--- src/rtl/bfp_width_tracker.sv ---
// Block-floating-point exponent detector: finds the widest sample in each FFT frame,
// publishes it with the matching shifter left-shift, and accumulates the block exponent.
module bfp_width_tracker #(
    parameter int FFT_DW            = 16,
    parameter int FFT_MAX_BIT_WIDTH = 5,
    parameter int EXP_W             = 8
) (
    input  logic                         clk,
    input  logic                         rst,
    input  logic                         clear,
    input  logic                         s_valid,
    input  logic                         s_last,
    input  logic [FFT_DW-1:0]            s_re,
    input  logic [FFT_DW-1:0]            s_im,
    output logic [FFT_MAX_BIT_WIDTH-1:0] width_out,
    output logic                         width_valid,
    output logic [FFT_MAX_BIT_WIDTH-1:0] shift_out,
    output logic [EXP_W-1:0]             block_exp
);

    localparam int MW = FFT_MAX_BIT_WIDTH;

    // Significant width of a two's complement value; the most negative value needs every bit.
    function automatic logic [MW-1:0] comp_width(input logic [FFT_DW-1:0] x);
        logic [FFT_DW-1:0] y;
        logic [MW-1:0]     w;
        y = x[FFT_DW-1] ? ~x : x;
        w = '0;
        for (int i = 0; i < FFT_DW; i++) begin
            if (y[i]) begin
                w = MW'(i + 1);
            end
        end
        if (x == {1'b1, {(FFT_DW-1){1'b0}}}) begin
            w = MW'(FFT_DW);
        end
        return w;
    endfunction

    function automatic logic [MW-1:0] shift_for(input logic [MW-1:0] m);
        logic [MW-1:0] s;
        if (m == '0 || m == MW'(FFT_DW - 1) || m == MW'(FFT_DW)) begin
            s = '0;
        end else begin
            s = MW'(FFT_DW - 1) - m;
        end
        return s;
    endfunction

    logic [MW-1:0]    w_re, w_im, s_width;
    logic             s1_valid, s1_last;
    logic [MW-1:0]    s1_width;
    logic [MW-1:0]    run_max, frame_max;
    logic [EXP_W:0]   exp_sum;
    logic [EXP_W-1:0] exp_sat;

    always_comb begin
        w_re      = comp_width(s_re);
        w_im      = comp_width(s_im);
        s_width   = (w_re > w_im) ? w_re : w_im;
        frame_max = (s1_width > run_max) ? s1_width : run_max;
        exp_sum   = {1'b0, block_exp} + (EXP_W + 1)'(shift_out);
        exp_sat   = exp_sum[EXP_W] ? '1 : exp_sum[EXP_W-1:0];
    end

    // Stage 1: register the per-sample width; a beat arriving with clear is dropped.
    always_ff @(posedge clk or posedge rst) begin
        if (rst) begin
            s1_valid <= 1'b0;
            s1_last  <= 1'b0;
            s1_width <= '0;
        end else if (clear) begin
            s1_valid <= 1'b0;
            s1_last  <= 1'b0;
        end else begin
            s1_valid <= s_valid;
            s1_last  <= s_valid & s_last;
            s1_width <= s_width;
        end
    end

    // Stage 2: running max restarts from zero after each last beat, so back-to-back
    // frames never mix widths and a one-beat frame reports its own width.
    always_ff @(posedge clk or posedge rst) begin
        if (rst) begin
            run_max     <= '0;
            width_out   <= '0;
            shift_out   <= '0;
            width_valid <= 1'b0;
            block_exp   <= '0;
        end else if (clear) begin
            run_max     <= '0;
            width_valid <= 1'b0;
            block_exp   <= '0;
        end else begin
            width_valid <= s1_valid & s1_last;
            if (s1_valid) begin
                if (s1_last) begin
                    width_out <= frame_max;
                    shift_out <= shift_for(frame_max);
                    run_max   <= '0;
                end else begin
                    run_max <= frame_max;
                end
            end
            if (width_valid) begin
                block_exp <= exp_sat;
            end
        end
    end

endmodule

--- config.mk ---
export PLATFORM = asap7
export DESIGN_NAME = bfp_width_tracker
export DESIGN_NICKNAME = d
export VERILOG_FILES = /design/src/rtl/bfp_width_tracker.sv
export SDC_FILE = /design/constraint.sdc
export NUM_CORES = 1
export LEC_CHECK = 0
export ABC_CLOCK_PERIOD_IN_PS = 425
export BUFFER_PORTS_ARGS = -buffer_cell BUFx2_ASAP7_75t_R
export CAP_MARGIN = 10
export CORE_MARGIN = 1
export CORE_UTILIZATION = 52
export CORNER = TC
export DETAILED_ROUTE_END_ITERATION = 10
export PLACE_DENSITY = 0.79
export RECOVER_POWER = 100
export SLEW_MARGIN = 25
export SYNTH_ARGS = -nofsm -noshare
export SYNTH_HDL_FRONTEND = slang
export SYNTH_SLANG_ARGS = --single-unit
--- constraint.sdc ---
# times in ps, capacitances in fF
create_clock -name clk -period 425 [get_ports clk]
set_clock_uncertainty 5 [all_clocks]
set_input_delay 85 -clock clk [delete_from_list [all_inputs] [get_ports clk]]
set_output_delay 85 -clock clk [all_outputs]
set_load 2 [all_outputs]
## Word-level counts from Yosys, hierarchy flattened

Index checks and enable logic that the tools add are counted.

- Register bits after elaboration: 31
- Bits of input ports: 37
- Output and inout port bits: 19
- Logic and storage cells: 75

- Add/subtract/negate cells: 2
- Magnitude comparators: 2
- Equal/unequal tests: 4
- Multiplexer cells: 48
- Bitwise gates (word level): 5
- Reduce and logical (&&, ||, !) cells: 6

Operator list:

| operator | number |
|---|---|
| two-way mux 5 bit | 38 |
| equality test 16 bit (second input constant) | 2 |
| two-way mux 16 bit | 2 |
| NOT 16 bit | 2 |
| two-way mux 8 bit | 3 |
| greater-than comparator 5 bit | 2 |
| adder 8 x 5 -> 9 bit | 1 |
| equality test 5 x 4 -> 1 bit (second input constant) | 1 |
| equality test 5 bit (second input constant) | 1 |
| logical NOT 5 bit | 1 |
| two-way mux 1 bit | 5 |
| subtractor 4 x 5 -> 5 bit (first input constant) | 1 |
| nonzero test 2 bit | 2 |
| AND reduction 3 bit | 1 |
| AND 1 bit | 2 |
| logical OR 1 bit | 2 |
| NOT 1 bit | 1 |

## Logic depth before layout (Yosys ltp)

Gate-level depths: netlist of the first run.

- Word-level depth: 21
- Depth in mapped cells: 11
- Mapped depth without buffers: 10

## Worst setup path before layout of the first run

No wires, ideal clock.

- Path type: input-to-reg
- Start: input s_re[10]
- End: register s1_width[1]
- Library setup time: 20.9 ps
- Arrival: 389.5 ps
- Data required time: 399.1 ps
- Path slack: 9.6 ps
- Cell stages on the path: 10
- Path buffers: 1
- Path through: BUFx3 -> OR4x1 -> OR2x2 -> OR3x2 -> AOI211x1 -> AO211x2 -> AOI221x1 -> AND2x2 -> AOI22x1 -> OA222x2

- Longest elaborated chain between the ends: 11
- Elaborated cells on any way between the ends: 12
- Those cells by class: order compare: 1; eq/ne: 1; mux: 9; bitwise: 1

RTL lines:

| item | line | source |
|---|---|---|
| start, declared | 13 | `input logic [FFT_DW-1:0] s_re,` |
| NOT 16 bit | 27 | `y = x[FFT_DW-1] ? ~x : x;` |
| two-way mux 16 bit | 27 |  |
| two-way mux 5 bit (6 in a row) | 30 | `if (y[i]) begin` |
| two-way mux 5 bit * | 34 | `if (x == {1'b1, {(FFT_DW-1){1'b0}}}) begin` |
| greater-than comparator 5 bit | 60 | `s_width = (w_re > w_im) ? w_re : w_im;` |
| two-way mux 5 bit * | 60 |  |
| end signal, assigned | 78 | `s1_width <= s_width;` |
| end, declared | 52 | `logic [MW-1:0] s1_width;` |

Every way passes the cells marked *; elsewhere a longest branch is shown, timed or not.
A chain may end at the register's enable or synchronous reset.

## Worst setup path after layout of the first run

- Start: input s_im[15]
- End: register s1_width[1]

- Longest elaborated chain between the ends: 20
- Elaborated cells on any way between the ends: 22
- Those cells by class: order compare: 1; eq/ne: 1; mux: 19; bitwise: 1

RTL lines:

| item | line | source |
|---|---|---|
| start, declared | 14 | `input logic [FFT_DW-1:0] s_im,` |
| two-way mux 16 bit | 27 |  |
| two-way mux 1 bit | 30 |  |
| two-way mux 5 bit (15 in a row) | 30 |  |
| two-way mux 5 bit * | 34 |  |
| greater-than comparator 5 bit | 60 |  |
| two-way mux 5 bit * | 60 |  |

Marks and branches as above.

==> impl_metrics.prom, run 1 <==
# TYPE chip_impl_metric gauge
chip_impl_metric{name="die_height",unit="um"} 11.0
chip_impl_metric{name="clkLatencyLatePin",unit="ps"} 51
chip_impl_metric{name="synth_adder_area_share",unit="%"} 2.24
chip_impl_metric{name="flow.area_growth_from_synthesis",unit="%"} 23.8
chip_impl_info{name="yosys_most_used_dff",value="DFFASRHQNx1_ASAP7_75t_R"} 1
chip_impl_metric{name="worst_slew_margin_rel",unit="%"} 18.1
chip_impl_metric{name="cellPowerDensity",unit="mW/mm2"} 4380
chip_impl_info{name="mostFrequentLayoutCell",value="BUFx2_ASAP7_75t_R"} 1
chip_impl_info{name="worstPathCellList",value="BUFx2 > BUFx2 > AND4x1 > AO22x1 > OA21x2 > AOI211x1 > AO211x2 > AOI22x1 > OR2x4 > AOI22x1 > OA222x2"} 1
chip_impl_metric{name="post_synthesis_instance_total",unit=""} 336
chip_impl_metric{name="synth_sequential_area_ratio",unit="%"} 27.7
chip_impl_metric{name="cts_resized",unit=""} 0
chip_impl_info{name="hold_path_startpoint",value="s_last"} 1
chip_impl_metric{name="worst_reg_to_reg_cells",unit=""} 8
chip_impl_metric{name="route.antenna.remaining_nets",unit=""} 0
chip_impl_info{name="end_kind",value="flip-flop"} 1
chip_impl_metric{name="die-area",unit="um2"} 122
chip_impl_info{name="cts_tree",value="built"} 1
chip_impl_metric{name="drt_first_iter_violations",unit=""} 94
chip_impl_metric{name="period_share",unit="%"} 89.7
chip_impl_info{name="critical_path.startpoint_type",value="primary input"} 1
chip_impl_metric{name="crit_buf_inv",unit=""} 2
chip_impl_metric{name="setup_viol",unit=""} 0
chip_impl_metric{name="fillCellCount",unit=""} 459
chip_impl_metric{name="io_pins",unit=""} 56
chip_impl_metric{name="remaining_drc_errors",unit=""} 0
chip_impl_metric{name="grt_util_all_layers",unit="%"} 8.56
chip_impl_metric{name="globalplace.congestion",unit=""} 0.581
chip_impl_metric{name="grt_max_degree",unit=""} 32
chip_impl_metric{name="drt-pass1-iter-count",unit=""} 4
chip_impl_metric{name="portBuffers",unit=""} 55
chip_impl_info{name="cts_root_buffer",value="BUFx2_ASAP7_75t_R"} 1
chip_impl_metric{name="vias_per_cell",unit=""} 6.69
chip_impl_metric{name="power.leakage",unit="nW"} 39.9
chip_impl_metric{name="hold_viol_final",unit=""} 0
chip_impl_metric{name="preCtsSetupSlack",unit="ps"} -5.89
chip_impl_metric{name="num_antenna_cells",unit=""} 0
chip_impl_metric{name="cts.reportedPaths.clkPinSlew",unit="ps"} 29
chip_impl_info{name="regToRegStartpoint",value="block_exp[0]$_DFFE_PP0P_"} 1
chip_impl_metric{name="fin_total_pwr",unit="mW"} 0.230
chip_impl_metric{name="chipWidth",unit="um"} 11.0
chip_impl_metric{name="seqCellArea",unit="um2"} 11.8
chip_impl_metric{name="final.setup.worst_slack",unit="ps"} 43.8
chip_impl_info{name="timing.setup.critical_path_class",value="primary input to flip-flop"} 1
chip_impl_metric{name="fraction_of_synthesized_cell_area_in_xor_and_xnor_cells",unit="%"} 0.757
chip_impl_metric{name="timing.critical_path.arrival",unit="ps"} 409
chip_impl_metric{name="multiInputGateArea",unit="um2"} 26.6
chip_impl_metric{name="worst_path_largest_cell_delay",unit="ps"} 42
chip_impl_info{name="crit_family",value="compound AO/OA/AOI/OAI gates"} 1
chip_impl_metric{name="core_region_area",unit="um2"} 79.9
chip_impl_metric{name="cts_sinks",unit=""} 31
chip_impl_metric{name="cts_buffer_depth",unit=""} 2
chip_impl_metric{name="aggregate_routed_wire_length",unit="um"} 824
chip_impl_metric{name="worst_ep_required_time",unit="ps"} 453
chip_impl_metric{name="cp_max_fo",unit=""} 10
chip_impl_metric{name="vias",unit=""} 3467
chip_impl_metric{name="layout-drive-gt1-share",unit="%"} 36.7
chip_impl_metric{name="timing.hold.ws",unit="ps"} 40.0
chip_impl_info{name="commonest_cells_after_routing_fill_and_taps_aside",value="62 x BUFx2_ASAP7_75t_R, 52 x INVx1_ASAP7_75t_R, 37 x BUFx3_ASAP7_75t_R, 31 x DFFASRHQNx1_ASAP7_75t_R, 31 x TIEHIx1_ASAP7_75t_R"} 1
chip_impl_metric{name="detail_route.wl_per_cell",unit="um"} 1.59
chip_impl_info{name="critical_path.reg2reg.endpoint",value="block_exp[5]$_DFFE_PP0P_"} 1
chip_impl_info{name="master_of_the_slowest_instance_on_the_critical_path",value="OA222x2_ASAP7_75t_R"} 1
chip_impl_metric{name="post-cts-setup-buffer-count",unit=""} 0
chip_impl_info{name="combinational_family_with_the_most_area_after_synthesis",value="compound AO/OA/AOI/OAI gates"} 1
chip_impl_metric{name="yosys_warnings",unit=""} 1
chip_impl_metric{name="post_dp_cell_area",unit="um2"} 51.8
chip_impl_info{name="hold_path.class",value="primary input to flip-flop"} 1
chip_impl_metric{name="final_period_minus_worst_setup_slack",unit="ps"} 381
chip_impl_metric{name="worstMarginPinSlew",unit="ps"} 262
chip_impl_metric{name="nets",unit=""} 493
chip_impl_info{name="rsz_0062_raised_after_global_routing",value="false"} 1
chip_impl_metric{name="std_cell_rows",unit=""} 33
chip_impl_metric{name="synth_simple_gate_area_share",unit="%"} 29.7
chip_impl_metric{name="final_area",unit="um2"} 52.5
chip_impl_metric{name="synthDistinctLibCells",unit=""} 44
chip_impl_metric{name="vdd.ir_drop.worst",unit="mV"} 1.78
chip_impl_metric{name="cts.htree.levels",unit=""} 2
chip_impl_metric{name="max_cap_violations",unit=""} 0
chip_impl_metric{name="postCtsHoldBufs",unit=""} 0
chip_impl_metric{name="grt_first_pass_wirelength",unit="mm"} 1.42
chip_impl_metric{name="timing.reg2reg.setup_slack",unit="ps"} 53
chip_impl_metric{name="synth.ff_latch_count",unit=""} 31
chip_impl_metric{name="synth.avg_cell_area",unit="um2"} 0.126
chip_impl_info{name="outcome",value="completed"} 1
chip_impl_info{name="critPathLaunch",value="s_im[15]"} 1
chip_impl_metric{name="grt_pass1_vias",unit=""} 3384
chip_impl_info{name="critical_path.endpoint",value="s1_width[1]$_DFFE_PP0N_"} 1
chip_impl_metric{name="synth_compound_gate_area_share",unit="%"} 30.0
chip_impl_metric{name="synth_area",unit="um2"} 42.4
chip_impl_metric{name="initial_utilization",unit="%"} 53.0
chip_impl_metric{name="hpwl",unit="um"} 693
chip_impl_metric{name="postSynth.asyncResetShare",unit="%"} 100
chip_impl_metric{name="cp.depth",unit=""} 11
chip_impl_metric{name="slew_viol_final",unit=""} 0
chip_impl_metric{name="grt_remaining_overflow",unit=""} 0
chip_impl_metric{name="maxClockFrequency",unit="MHz"} 2620
chip_impl_metric{name="cts_made_buffers",unit=""} 5
==> through the flow <==
stage | setup TNS [ps] | utilization (%) | instances
after floorplan | 0 | - | 366
after global placement | -0.0742 | 64.8 | 511
after detailed placement | -5.89 | 64.8 | 511
after CTS | 0 | 65.8 | 518
after global routing | 0 | 65.7 | 518
final | 0 | 65.7 | 518
==> where the power goes <==
| group | total [mW] | internal [mW] | switching (mW) |
|---|---|---|---|
| Sequential | 0.0778 | 0.0718 | 0.00605 |
| Clock | 0.0570 | 0.0295 | 0.0274 |
| Combinational | 0.0950 | 0.0450 | 0.0500 |
==> how the worst min path moves through the flow <==
stage	endpoint	slack, ps	depth (start not counted)
after floorplan	s1_width[0]$_DFFE_PP0N_	53	1
after global placement	s1_width[0]$_DFFE_PP0N_	58	1
after detailed placement	s1_width[0]$_DFFE_PP0N_	58	1
after CTS	s1_last$_DFF_PP0_	40	2
after global routing	s1_last$_DFF_PP0_	38	2
final	s1_last$_DFF_PP0_	40	2
==> worst register-to-register path, stage by stage, from the launching register on <==
cell,delay [ps]
DFFASRHQNx1_ASAP7_75t_R,72
OR2x2_ASAP7_75t_R,32
FAx1_ASAP7_75t_R,28
FAx1_ASAP7_75t_R,34
FAx1_ASAP7_75t_R,39
FAx1_ASAP7_75t_R,40
OR4x1_ASAP7_75t_R,59
AO221x1_ASAP7_75t_R,36
INVx1_ASAP7_75t_R,10
==> cell type report <==
type,instances,share of cell area [%]
flip-flops and latches,31,22.4
tie cells,31,2.58
well taps,66,3.67
repair buffers,97,14.9
clock buffers,7,1.42
inverters,52,4.33
multi-input cells,234,50.7
==> Yosys cell counts, drive strengths merged (2+ instances only) <==
master	number	area [um2]
DFFASRHQN	31	11.8
OAI22	5	0.729
OA222	2	0.350
AO211	3	0.700
OR3	19	1.68
OAI21	13	1.52
AND5	3	0.350
NAND2	17	1.49
AOI21	2	0.233
OA21	8	0.816
AND2	18	1.57
AO21	23	2.01
AND4	5	0.510
OR5	2	0.233
NOR3	7	1.25
BUF	18	1.71
AND3	11	0.962
OA211	15	1.75
FA	4	0.816
AOI211	4	0.700
OR4	9	0.933
AO32	4	0.467
OR2	7	0.671
AO221	6	0.875
NOR2	19	1.66
AO22	8	1.05
AOI22	5	0.729
INV	52	2.27
NAND3	8	1.28
==> routing by layer <==
layer | part of all wire [%] | routed length (um) | up-vias | global-route usage, %
M4 | 7.8 | 64 | 34 | 2.20
M3 | 52 | 429 | 169 | 18.4
M1 | - | - | 1390 | -
M6 | 0 | 0 | 0 | 0
M5 | 3.8 | 31 | 0 | 2.63
M2 | 36 | 299 | 1874 | 18.3
M7 | 0 | 0 | - | 0
==> registers in the layout, summed over array words and instances (netlist names) <==
name and flops:
s1_width 5, s1_valid 1, shift_out 5, width_valid 1, run_max 5, width_out 5
s1_last 1, block_exp 8
==> cells by family after synthesis <==
family	after synthesis
XOR/XNOR	2
AND/OR/NAND/NOR	125
AO/OA/AOI/OAI	102
buffers and inverters	70
other	1
adder cells (fa/ha/maj)	5
flip-flops	31
Note: power is estimated with default switching activity, not from simulation.
==> inputs of run 2 (changes only) <==
--- a/config.mk
+++ b/config.mk
@@ -5,6 +5,7 @@
 export SDC_FILE = /design/constraint.sdc
 export NUM_CORES = 1
 export LEC_CHECK = 0
+export ABC_AREA = 1
 export ABC_CLOCK_PERIOD_IN_PS = 425
 export BUFFER_PORTS_ARGS = -buffer_cell BUFx2_ASAP7_75t_R
 export CAP_MARGIN = 10
==> impl_metrics.prom, run 2 <==
# TYPE chip_impl_metric gauge
chip_impl_metric{name="grt_remaining_overflow",unit=""} 0
chip_impl_metric{name="nets",unit=""} 440
chip_impl_info{name="crit_family",value="adder cells"} 1
chip_impl_metric{name="detail_route.wl_per_cell",unit="um"} 1.35
chip_impl_metric{name="grt_pass1_vias",unit=""} 2625
chip_impl_metric{name="grt_util_all_layers",unit="%"} 7.16
chip_impl_metric{name="cts.htree.levels",unit=""} 2
chip_impl_metric{name="final.setup.worst_slack",unit="ps"} 23.0
chip_impl_metric{name="initial_utilization",unit="%"} 54.2
chip_impl_metric{name="hpwl",unit="um"} 558
chip_impl_metric{name="vias",unit=""} 2702
chip_impl_metric{name="detailroute.wirelength.m3",unit="um"} 325
chip_impl_metric{name="route.antenna.remaining_nets",unit=""} 0
chip_impl_metric{name="layout-drive-gt1-share",unit="%"} 32.8
chip_impl_metric{name="yosys_top_cell_area_share",unit="%"} 30.2
chip_impl_metric{name="drt_first_iter_violations",unit=""} 65
chip_impl_metric{name="setup_tns",unit="ps"} 0
chip_impl_metric{name="timing.hold.ws",unit="ps"} 37.4
chip_impl_metric{name="synth_adder_area_share",unit="%"} 2.10
chip_impl_metric{name="max_cap_violations",unit=""} 0
chip_impl_info{name="mostFrequentLayoutCell",value="BUFx2_ASAP7_75t_R"} 1
chip_impl_metric{name="post_synthesis_instance_total",unit=""} 304
chip_impl_metric{name="cts_resized",unit=""} 0
chip_impl_info{name="worstPathCellList",value="INVx1 > NAND2x1 > FAx1 > FAx1 > FAx1 > FAx1 > INVx1 > AND3x1 > AND2x2 > INVx1 > NAND2x1 > AO22x1"} 1
chip_impl_metric{name="worstMarginPinSlew",unit="ps"} 122
chip_impl_metric{name="synth_compound_gate_area_share",unit="%"} 23.6
chip_impl_metric{name="portBuffers",unit=""} 55
chip_impl_metric{name="cp_max_fo",unit=""} 3
chip_impl_metric{name="vdd.ir_drop.worst",unit="mV"} 1.50
chip_impl_metric{name="fraction_of_synthesized_cell_area_in_xor_and_xnor_cells",unit="%"} 13.5
chip_impl_metric{name="final_area",unit="um2"} 46.8
chip_impl_metric{name="period_share",unit="%"} 94.6
chip_impl_metric{name="place_inst",unit=""} 454
chip_impl_metric{name="cellPowerDensity",unit="mW/mm2"} 5140
chip_impl_metric{name="slew_viol_final",unit=""} 0
chip_impl_metric{name="postSynth.asyncResetShare",unit="%"} 100
chip_impl_metric{name="cts_made_buffers",unit=""} 5
chip_impl_metric{name="clkLatencyLatePin",unit="ps"} 51
chip_impl_metric{name="preCtsSetupSlack",unit="ps"} -7.94
chip_impl_metric{name="power.leakage",unit="nW"} 33.3
chip_impl_info{name="cts_root_buffer",value="BUFx2_ASAP7_75t_R"} 1
chip_impl_info{name="cts_tree",value="built"} 1
chip_impl_metric{name="timing.critical_path.arrival",unit="ps"} 431
chip_impl_info{name="master_of_the_slowest_instance_on_the_critical_path",value="DFFASRHQNx1_ASAP7_75t_R"} 1
chip_impl_metric{name="final_period_minus_worst_setup_slack",unit="ps"} 402
chip_impl_metric{name="final-instance-count-excl-fill",unit=""} 462
chip_impl_info{name="crit_top_cell",value="FAx1_ASAP7_75t_R"} 1
chip_impl_info{name="synth_largest_area_cell",value="DFFASRHQNx1_ASAP7_75t_R"} 1
chip_impl_metric{name="fillCellCount",unit=""} 377
chip_impl_metric{name="yosys_warnings",unit=""} 1
chip_impl_metric{name="num_antenna_cells",unit=""} 0
chip_impl_info{name="combinational_family_with_the_most_area_after_synthesis",value="compound AO/OA/AOI/OAI gates"} 1
chip_impl_metric{name="synth.avg_cell_area",unit="um2"} 0.128
chip_impl_metric{name="remaining_drc_errors",unit=""} 0
chip_impl_metric{name="synth_sequential_area_ratio",unit="%"} 30.2
chip_impl_info{name="synthMostInstantiatedCell",value="INVx1_ASAP7_75t_R"} 1
chip_impl_metric{name="worst_path_largest_cell_delay",unit="ps"} 68
chip_impl_info{name="critical_path.reg2reg.endpoint",value="block_exp[2]$_DFFE_PP0P_"} 1
chip_impl_info{name="largest_register",value="block_exp"} 1
chip_impl_info{name="timing.setup.critical_path_class",value="flip-flop to flip-flop"} 1
chip_impl_metric{name="post-cts-setup-buffer-count",unit=""} 0
chip_impl_metric{name="fin_util",unit="%"} 65.2
chip_impl_metric{name="detailroute.wirelength.m4",unit="um"} 52
chip_impl_metric{name="post_dp_cell_area",unit="um2"} 46.3
chip_impl_info{name="critical_path.startpoint_type",value="flip-flop"} 1
chip_impl_metric{name="worst_ep_required_time",unit="ps"} 454
chip_impl_metric{name="synth_area",unit="um2"} 39.0
chip_impl_metric{name="die-area",unit="um2"} 114
chip_impl_metric{name="fin_total_pwr",unit="mW"} 0.241
chip_impl_info{name="hold_path.class",value="primary input to async pin"} 1
chip_impl_metric{name="crit_buf_inv",unit=""} 3
chip_impl_metric{name="core_region_area",unit="um2"} 71.9
chip_impl_info{name="synth.top_cells.by_count",value="61 x INVx1_ASAP7_75t_R, 31 x DFFASRHQNx1_ASAP7_75t_R, 28 x NAND2x1_ASAP7_75t_R"} 1
chip_impl_metric{name="worst_reg_to_reg_cells",unit=""} 12
chip_impl_metric{name="maxClockFrequency",unit="MHz"} 2490
chip_impl_metric{name="worst_slew_margin_rel",unit="%"} 61.8
chip_impl_metric{name="die_height",unit="um"} 10.7
chip_impl_metric{name="timing.reg2reg.setup_slack",unit="ps"} 23
chip_impl_metric{name="cts_sinks",unit=""} 31
chip_impl_metric{name="hold_viol_final",unit=""} 0
chip_impl_metric{name="io_pins",unit=""} 56
chip_impl_info{name="commonest_cells_after_routing_fill_and_taps_aside",value="66 x BUFx2_ASAP7_75t_R, 61 x INVx1_ASAP7_75t_R, 31 x DFFASRHQNx1_ASAP7_75t_R, 31 x TIEHIx1_ASAP7_75t_R, 28 x NAND2x1_ASAP7_75t_R"} 1
chip_impl_metric{name="setup_viol",unit=""} 0
chip_impl_metric{name="std_cell_rows",unit=""} 31
chip_impl_info{name="regToRegStartpoint",value="shift_out[0]$_DFFE_PP0P_"} 1
chip_impl_info{name="yosys_most_used_dff",value="DFFASRHQNx1_ASAP7_75t_R"} 1
chip_impl_metric{name="synth_simple_gate_area_share",unit="%"} 20.7
chip_impl_metric{name="grt_max_degree",unit=""} 15
chip_impl_info{name="outcome",value="completed"} 1
chip_impl_metric{name="flow.area_growth_from_synthesis",unit="%"} 20.2
chip_impl_metric{name="drt-m2-wl",unit="um"} 211
chip_impl_metric{name="synth.ff_latch_count",unit=""} 31
chip_impl_metric{name="synthDistinctLibCells",unit=""} 38
chip_impl_metric{name="postCtsHoldBufs",unit=""} 0
chip_impl_metric{name="aggregate_routed_wire_length",unit="um"} 625
chip_impl_metric{name="globalplace.congestion",unit=""} 0.579
chip_impl_info{name="post_synth_main_area_contributors",value="DFFASRHQNx1_ASAP7_75t_R 30%, OAI21x1_ASAP7_75t_R 7.8%, INVx1_ASAP7_75t_R 6.8%, NAND2x1_ASAP7_75t_R 6.3%, XNOR2x2_ASAP7_75t_R 6.2%"} 1
chip_impl_info{name="end_kind",value="flip-flop"} 1
chip_impl_metric{name="largest_reg_flops",unit=""} 8
chip_impl_info{name="rsz_0062_raised_after_global_routing",value="false"} 1
chip_impl_metric{name="drt-pass1-iter-count",unit=""} 3
chip_impl_metric{name="chipWidth",unit="um"} 10.7
chip_impl_metric{name="cts_buffer_depth",unit=""} 2
chip_impl_metric{name="cts.reportedPaths.clkPinSlew",unit="ps"} 28
chip_impl_metric{name="grt_first_pass_wirelength",unit="mm"} 1.08
chip_impl_metric{name="vias_per_cell",unit=""} 5.85
## run 2: final cells by class
type | instances | area [um2] | area share [%]
Clock buffer | 8 | 0.787 | 1.68
Inverter | 64 | 2.86 | 6.10
Multi-Input combinational cell | 200 | 23.3 | 49.8
Sequential cell | 31 | 11.8 | 25.1
Tap cell | 62 | 1.81 | 3.86
Tie cell | 31 | 1.36 | 2.89
Timing Repair Buffer | 66 | 4.96 | 10.6
## run 2: worst max-delay path by stage
stage               cells past startpoint                  endpoint                startpoint
finish                                 12  block_exp[2]$_DFFE_PP0P_  shift_out[0]$_DFFE_PP0P_
global route                           12  block_exp[2]$_DFFE_PP0P_  shift_out[0]$_DFFE_PP0P_
detailed placement                     15   s1_width[3]$_DFFE_PP0N_                  s_re[15]
CTS                                    12  block_exp[2]$_DFFE_PP0P_  shift_out[0]$_DFFE_PP0P_
global placement                       15   s1_width[3]$_DFFE_PP0N_                  s_re[15]
floorplan                              12  block_exp[4]$_DFFE_PP0P_  shift_out[0]$_DFFE_PP0P_
## run 2: routing by layer
layer | vias up | global-route usage (%) | share of wire, %
M7 | - | 0 | 0
M6 | 0 | 0 | 0
M5 | 0 | 2.96 | 5.4
M4 | 33 | 2.49 | 8.3
M3 | 116 | 15.0 | 52
M2 | 1444 | 14.5 | 34
M1 | 1109 | - | -
## run 2: kinds of logic (layout without fill, tap and decap cells)
group,Yosys count,in the layout
and+or+nand+nor,84,84
xor gates and xnor gates,32,32
other,1,31
buffers and inverters,72,138
DFF,31,31
AOI/OAI and AO/OA,80,80
adders and majority gates,4,4
## run 2: power breakdown
part           internal (mW)  total (mW)  switching [mW]
combinational         0.0475       0.106          0.0582
sequential            0.0714      0.0774         0.00600
clock                 0.0298      0.0577          0.0279
total                  0.149       0.241          0.0921
==> inputs of run 3 (changes only) <==
--- a/config.mk
+++ b/config.mk
@@ -9,7 +9,7 @@
 export ABC_CLOCK_PERIOD_IN_PS = 425
 export BUFFER_PORTS_ARGS = -buffer_cell BUFx2_ASAP7_75t_R
 export CAP_MARGIN = 10
-export CORE_MARGIN = 1
+export CORE_MARGIN = 0.5
 export CORE_UTILIZATION = 52
 export CORNER = TC
 export DETAILED_ROUTE_END_ITERATION = 10
==> impl_metrics.prom, run 3 (same netlist as run 2, synthesis figures left out) <==
# TYPE chip_impl_metric gauge
chip_impl_metric{name="maxClockFrequency",unit="MHz"} 2510
chip_impl_metric{name="worstMarginPinSlew",unit="ps"} 255
chip_impl_metric{name="cts.htree.levels",unit=""} 2
chip_impl_metric{name="period_share",unit="%"} 93.9
chip_impl_metric{name="hold_viol_final",unit=""} 0
chip_impl_metric{name="cts.reportedPaths.clkPinSlew",unit="ps"} 28
chip_impl_metric{name="drt-pass1-iter-count",unit=""} 4
chip_impl_metric{name="die_height",unit="um"} 9.66
chip_impl_metric{name="worst_reg_to_reg_cells",unit=""} 12
chip_impl_metric{name="vdd.ir_drop.worst",unit="mV"} 1.37
chip_impl_info{name="worstPathCellList",value="INVx1 > NAND2x1 > FAx1 > FAx1 > FAx1 > FAx1 > INVx1 > AND3x1 > AND2x2 > INVx1 > OAI21x1 > AO22x1"} 1
chip_impl_metric{name="die-area",unit="um2"} 93.3
chip_impl_metric{name="worst_slew_margin_rel",unit="%"} 20.3
chip_impl_metric{name="cp_max_fo",unit=""} 3
chip_impl_metric{name="timing.critical_path.arrival",unit="ps"} 425
chip_impl_info{name="cts_tree",value="built"} 1
chip_impl_metric{name="grt_pass1_vias",unit=""} 2708
chip_impl_metric{name="worst_path_largest_cell_delay",unit="ps"} 67
chip_impl_info{name="mostFrequentLayoutCell",value="BUFx2_ASAP7_75t_R"} 1
chip_impl_metric{name="max_cap_violations",unit=""} 0
chip_impl_info{name="crit_top_cell",value="FAx1_ASAP7_75t_R"} 1
chip_impl_metric{name="power.leakage",unit="nW"} 32.8
chip_impl_metric{name="route.antenna.remaining_nets",unit=""} 0
chip_impl_metric{name="setup_tns",unit="ps"} 0
chip_impl_metric{name="largest_reg_flops",unit=""} 8
chip_impl_info{name="outcome",value="completed"} 1
chip_impl_metric{name="grt_first_pass_wirelength",unit="mm"} 1.03
chip_impl_info{name="timing.setup.critical_path_class",value="flip-flop to flip-flop"} 1
chip_impl_metric{name="fin_util",unit="%"} 64.7
chip_impl_metric{name="post_dp_cell_area",unit="um2"} 46.2
chip_impl_info{name="critPathLaunch",value="shift_out[0]$_DFFE_PP0P_"} 1
chip_impl_metric{name="timing.reg2reg.setup_slack",unit="ps"} 26
chip_impl_metric{name="nets",unit=""} 439
chip_impl_info{name="largest_register",value="block_exp"} 1
chip_impl_metric{name="cp.depth",unit=""} 12
chip_impl_metric{name="post-cts-setup-buffer-count",unit=""} 0
chip_impl_metric{name="final_area",unit="um2"} 46.5
chip_impl_metric{name="num_antenna_cells",unit=""} 0
chip_impl_metric{name="initial_utilization",unit="%"} 54.2
chip_impl_metric{name="remaining_drc_errors",unit=""} 0
chip_impl_metric{name="cts_made_buffers",unit=""} 5
chip_impl_metric{name="layout-drive-gt1-share",unit="%"} 32.2
chip_impl_metric{name="hold_depth",unit=""} 2
chip_impl_metric{name="grt_remaining_overflow",unit=""} 0
chip_impl_metric{name="postCtsHoldBufs",unit=""} 0
chip_impl_info{name="crit_family",value="adder cells"} 1
chip_impl_metric{name="preCtsSetupSlack",unit="ps"} -5.68
chip_impl_metric{name="final_period_minus_worst_setup_slack",unit="ps"} 399
chip_impl_metric{name="flow.area_growth_from_synthesis",unit="%"} 19.3
chip_impl_info{name="master_of_the_slowest_instance_on_the_critical_path",value="DFFASRHQNx1_ASAP7_75t_R"} 1
chip_impl_metric{name="grt_max_degree",unit=""} 32
chip_impl_metric{name="detail_route.wl_per_cell",unit="um"} 1.29
chip_impl_info{name="critical_path.reg2reg.endpoint",value="block_exp[6]$_DFFE_PP0P_"} 1
chip_impl_metric{name="final.setup.worst_slack",unit="ps"} 25.9
chip_impl_metric{name="io_pins",unit=""} 56
chip_impl_metric{name="clkLatencyLatePin",unit="ps"} 49
chip_impl_metric{name="globalplace.congestion",unit=""} 0.575
chip_impl_info{name="cts_root_buffer",value="BUFx2_ASAP7_75t_R"} 1
chip_impl_info{name="regToRegStartpoint",value="shift_out[0]$_DFFE_PP0P_"} 1
chip_impl_metric{name="vias_per_cell",unit=""} 5.93
chip_impl_metric{name="drt_first_iter_violations",unit=""} 40
chip_impl_metric{name="worst_ep_required_time",unit="ps"} 451
chip_impl_info{name="hold_path_startpoint",value="s_last"} 1
chip_impl_info{name="critical_path.startpoint_type",value="flip-flop"} 1
chip_impl_metric{name="crit_buf_inv",unit=""} 3
chip_impl_metric{name="grt_util_all_layers",unit="%"} 8.56
chip_impl_metric{name="aggregate_routed_wire_length",unit="um"} 593
chip_impl_metric{name="setup_viol",unit=""} 0
chip_impl_metric{name="cts_sinks",unit=""} 31
chip_impl_metric{name="chipWidth",unit="um"} 9.66
chip_impl_metric{name="slew_viol_final",unit=""} 0
chip_impl_info{name="end_kind",value="flip-flop"} 1
chip_impl_info{name="rsz_0062_raised_after_global_routing",value="false"} 1
chip_impl_metric{name="portBuffers",unit=""} 55
chip_impl_metric{name="std_cell_rows",unit=""} 31
chip_impl_metric{name="cts_buffer_depth",unit=""} 2
chip_impl_metric{name="hpwl",unit="um"} 516
chip_impl_metric{name="core_region_area",unit="um2"} 71.9
chip_impl_info{name="holdPathEnd",value="s1_last$_DFF_PP0_"} 1
chip_impl_info{name="hold_path.class",value="primary input to flip-flop"} 1
chip_impl_info{name="commonest_cells_after_routing_fill_and_taps_aside",value="64 x BUFx2_ASAP7_75t_R, 61 x INVx1_ASAP7_75t_R, 31 x DFFASRHQNx1_ASAP7_75t_R, 31 x TIEHIx1_ASAP7_75t_R, 28 x NAND2x1_ASAP7_75t_R"} 1
chip_impl_metric{name="cts_resized",unit=""} 0
chip_impl_metric{name="vias",unit=""} 2720
chip_impl_metric{name="timing.hold.ws",unit="ps"} 44.4
chip_impl_metric{name="cellPowerDensity",unit="mW/mm2"} 4810
==> run 3: per-stage QoR <==
step / power, mW / instances
2_1_floorplan: 0.164 / 334
3_3_place_gp: 0.185 / 453
3_5_place_dp: 0.186 / 453
4_1_cts: 0.225 / 459
5_1_grt: 0.233 / 459
6_report: 0.224 / 459
==> run 3: metal layers <==
layer	GRT usage, %	part of all wire [%]	vias up	wire, um
M7	0	0	-	0
M6	0	0	0	0
M5	2.55	3.4	0	20
M4	1.45	5.9	28	35
M3	19.2	54	127	322
M2	18.0	36	1458	215
M1	-	-	1107	-
==> run 3: worst max-delay path by stage <==
stage,to
after global placement,s1_width[2]$_DFFE_PP0N_
after detailed placement,s1_width[2]$_DFFE_PP0N_
after global routing,block_exp[6]$_DFFE_PP0P_
final,block_exp[6]$_DFFE_PP0P_
after floorplan,block_exp[4]$_DFFE_PP0P_
after CTS,block_exp[2]$_DFFE_PP0P_
==> run 3: cell type report <==
class / count / area, um2
fill: 410 / 25.4
multi-input combinational: 200 / 23.3
sequential: 31 / 11.8
timing repair buffer: 65 / 4.96
inverter: 64 / 2.86
tap: 62 / 1.81
tie: 31 / 1.36
clock buffer: 6 / 0.437
==> run 3: power breakdown <==
part | internal, mW | switching, mW
Sequential | 0.0715 | 0.00599
Combinational | 0.0479 | 0.0580
Clock | 0.0143 | 0.0260
==> run 3: worst reg2reg max path: cells and delay by family (launching register included) <==
kind                       cells  stage delay, ps
AOI/OAI and AO/OA              2              35
DFF                            1              67
adders and majority gates      4             142
and+or+nand+nor                3              70
buffers and inverters          3              61
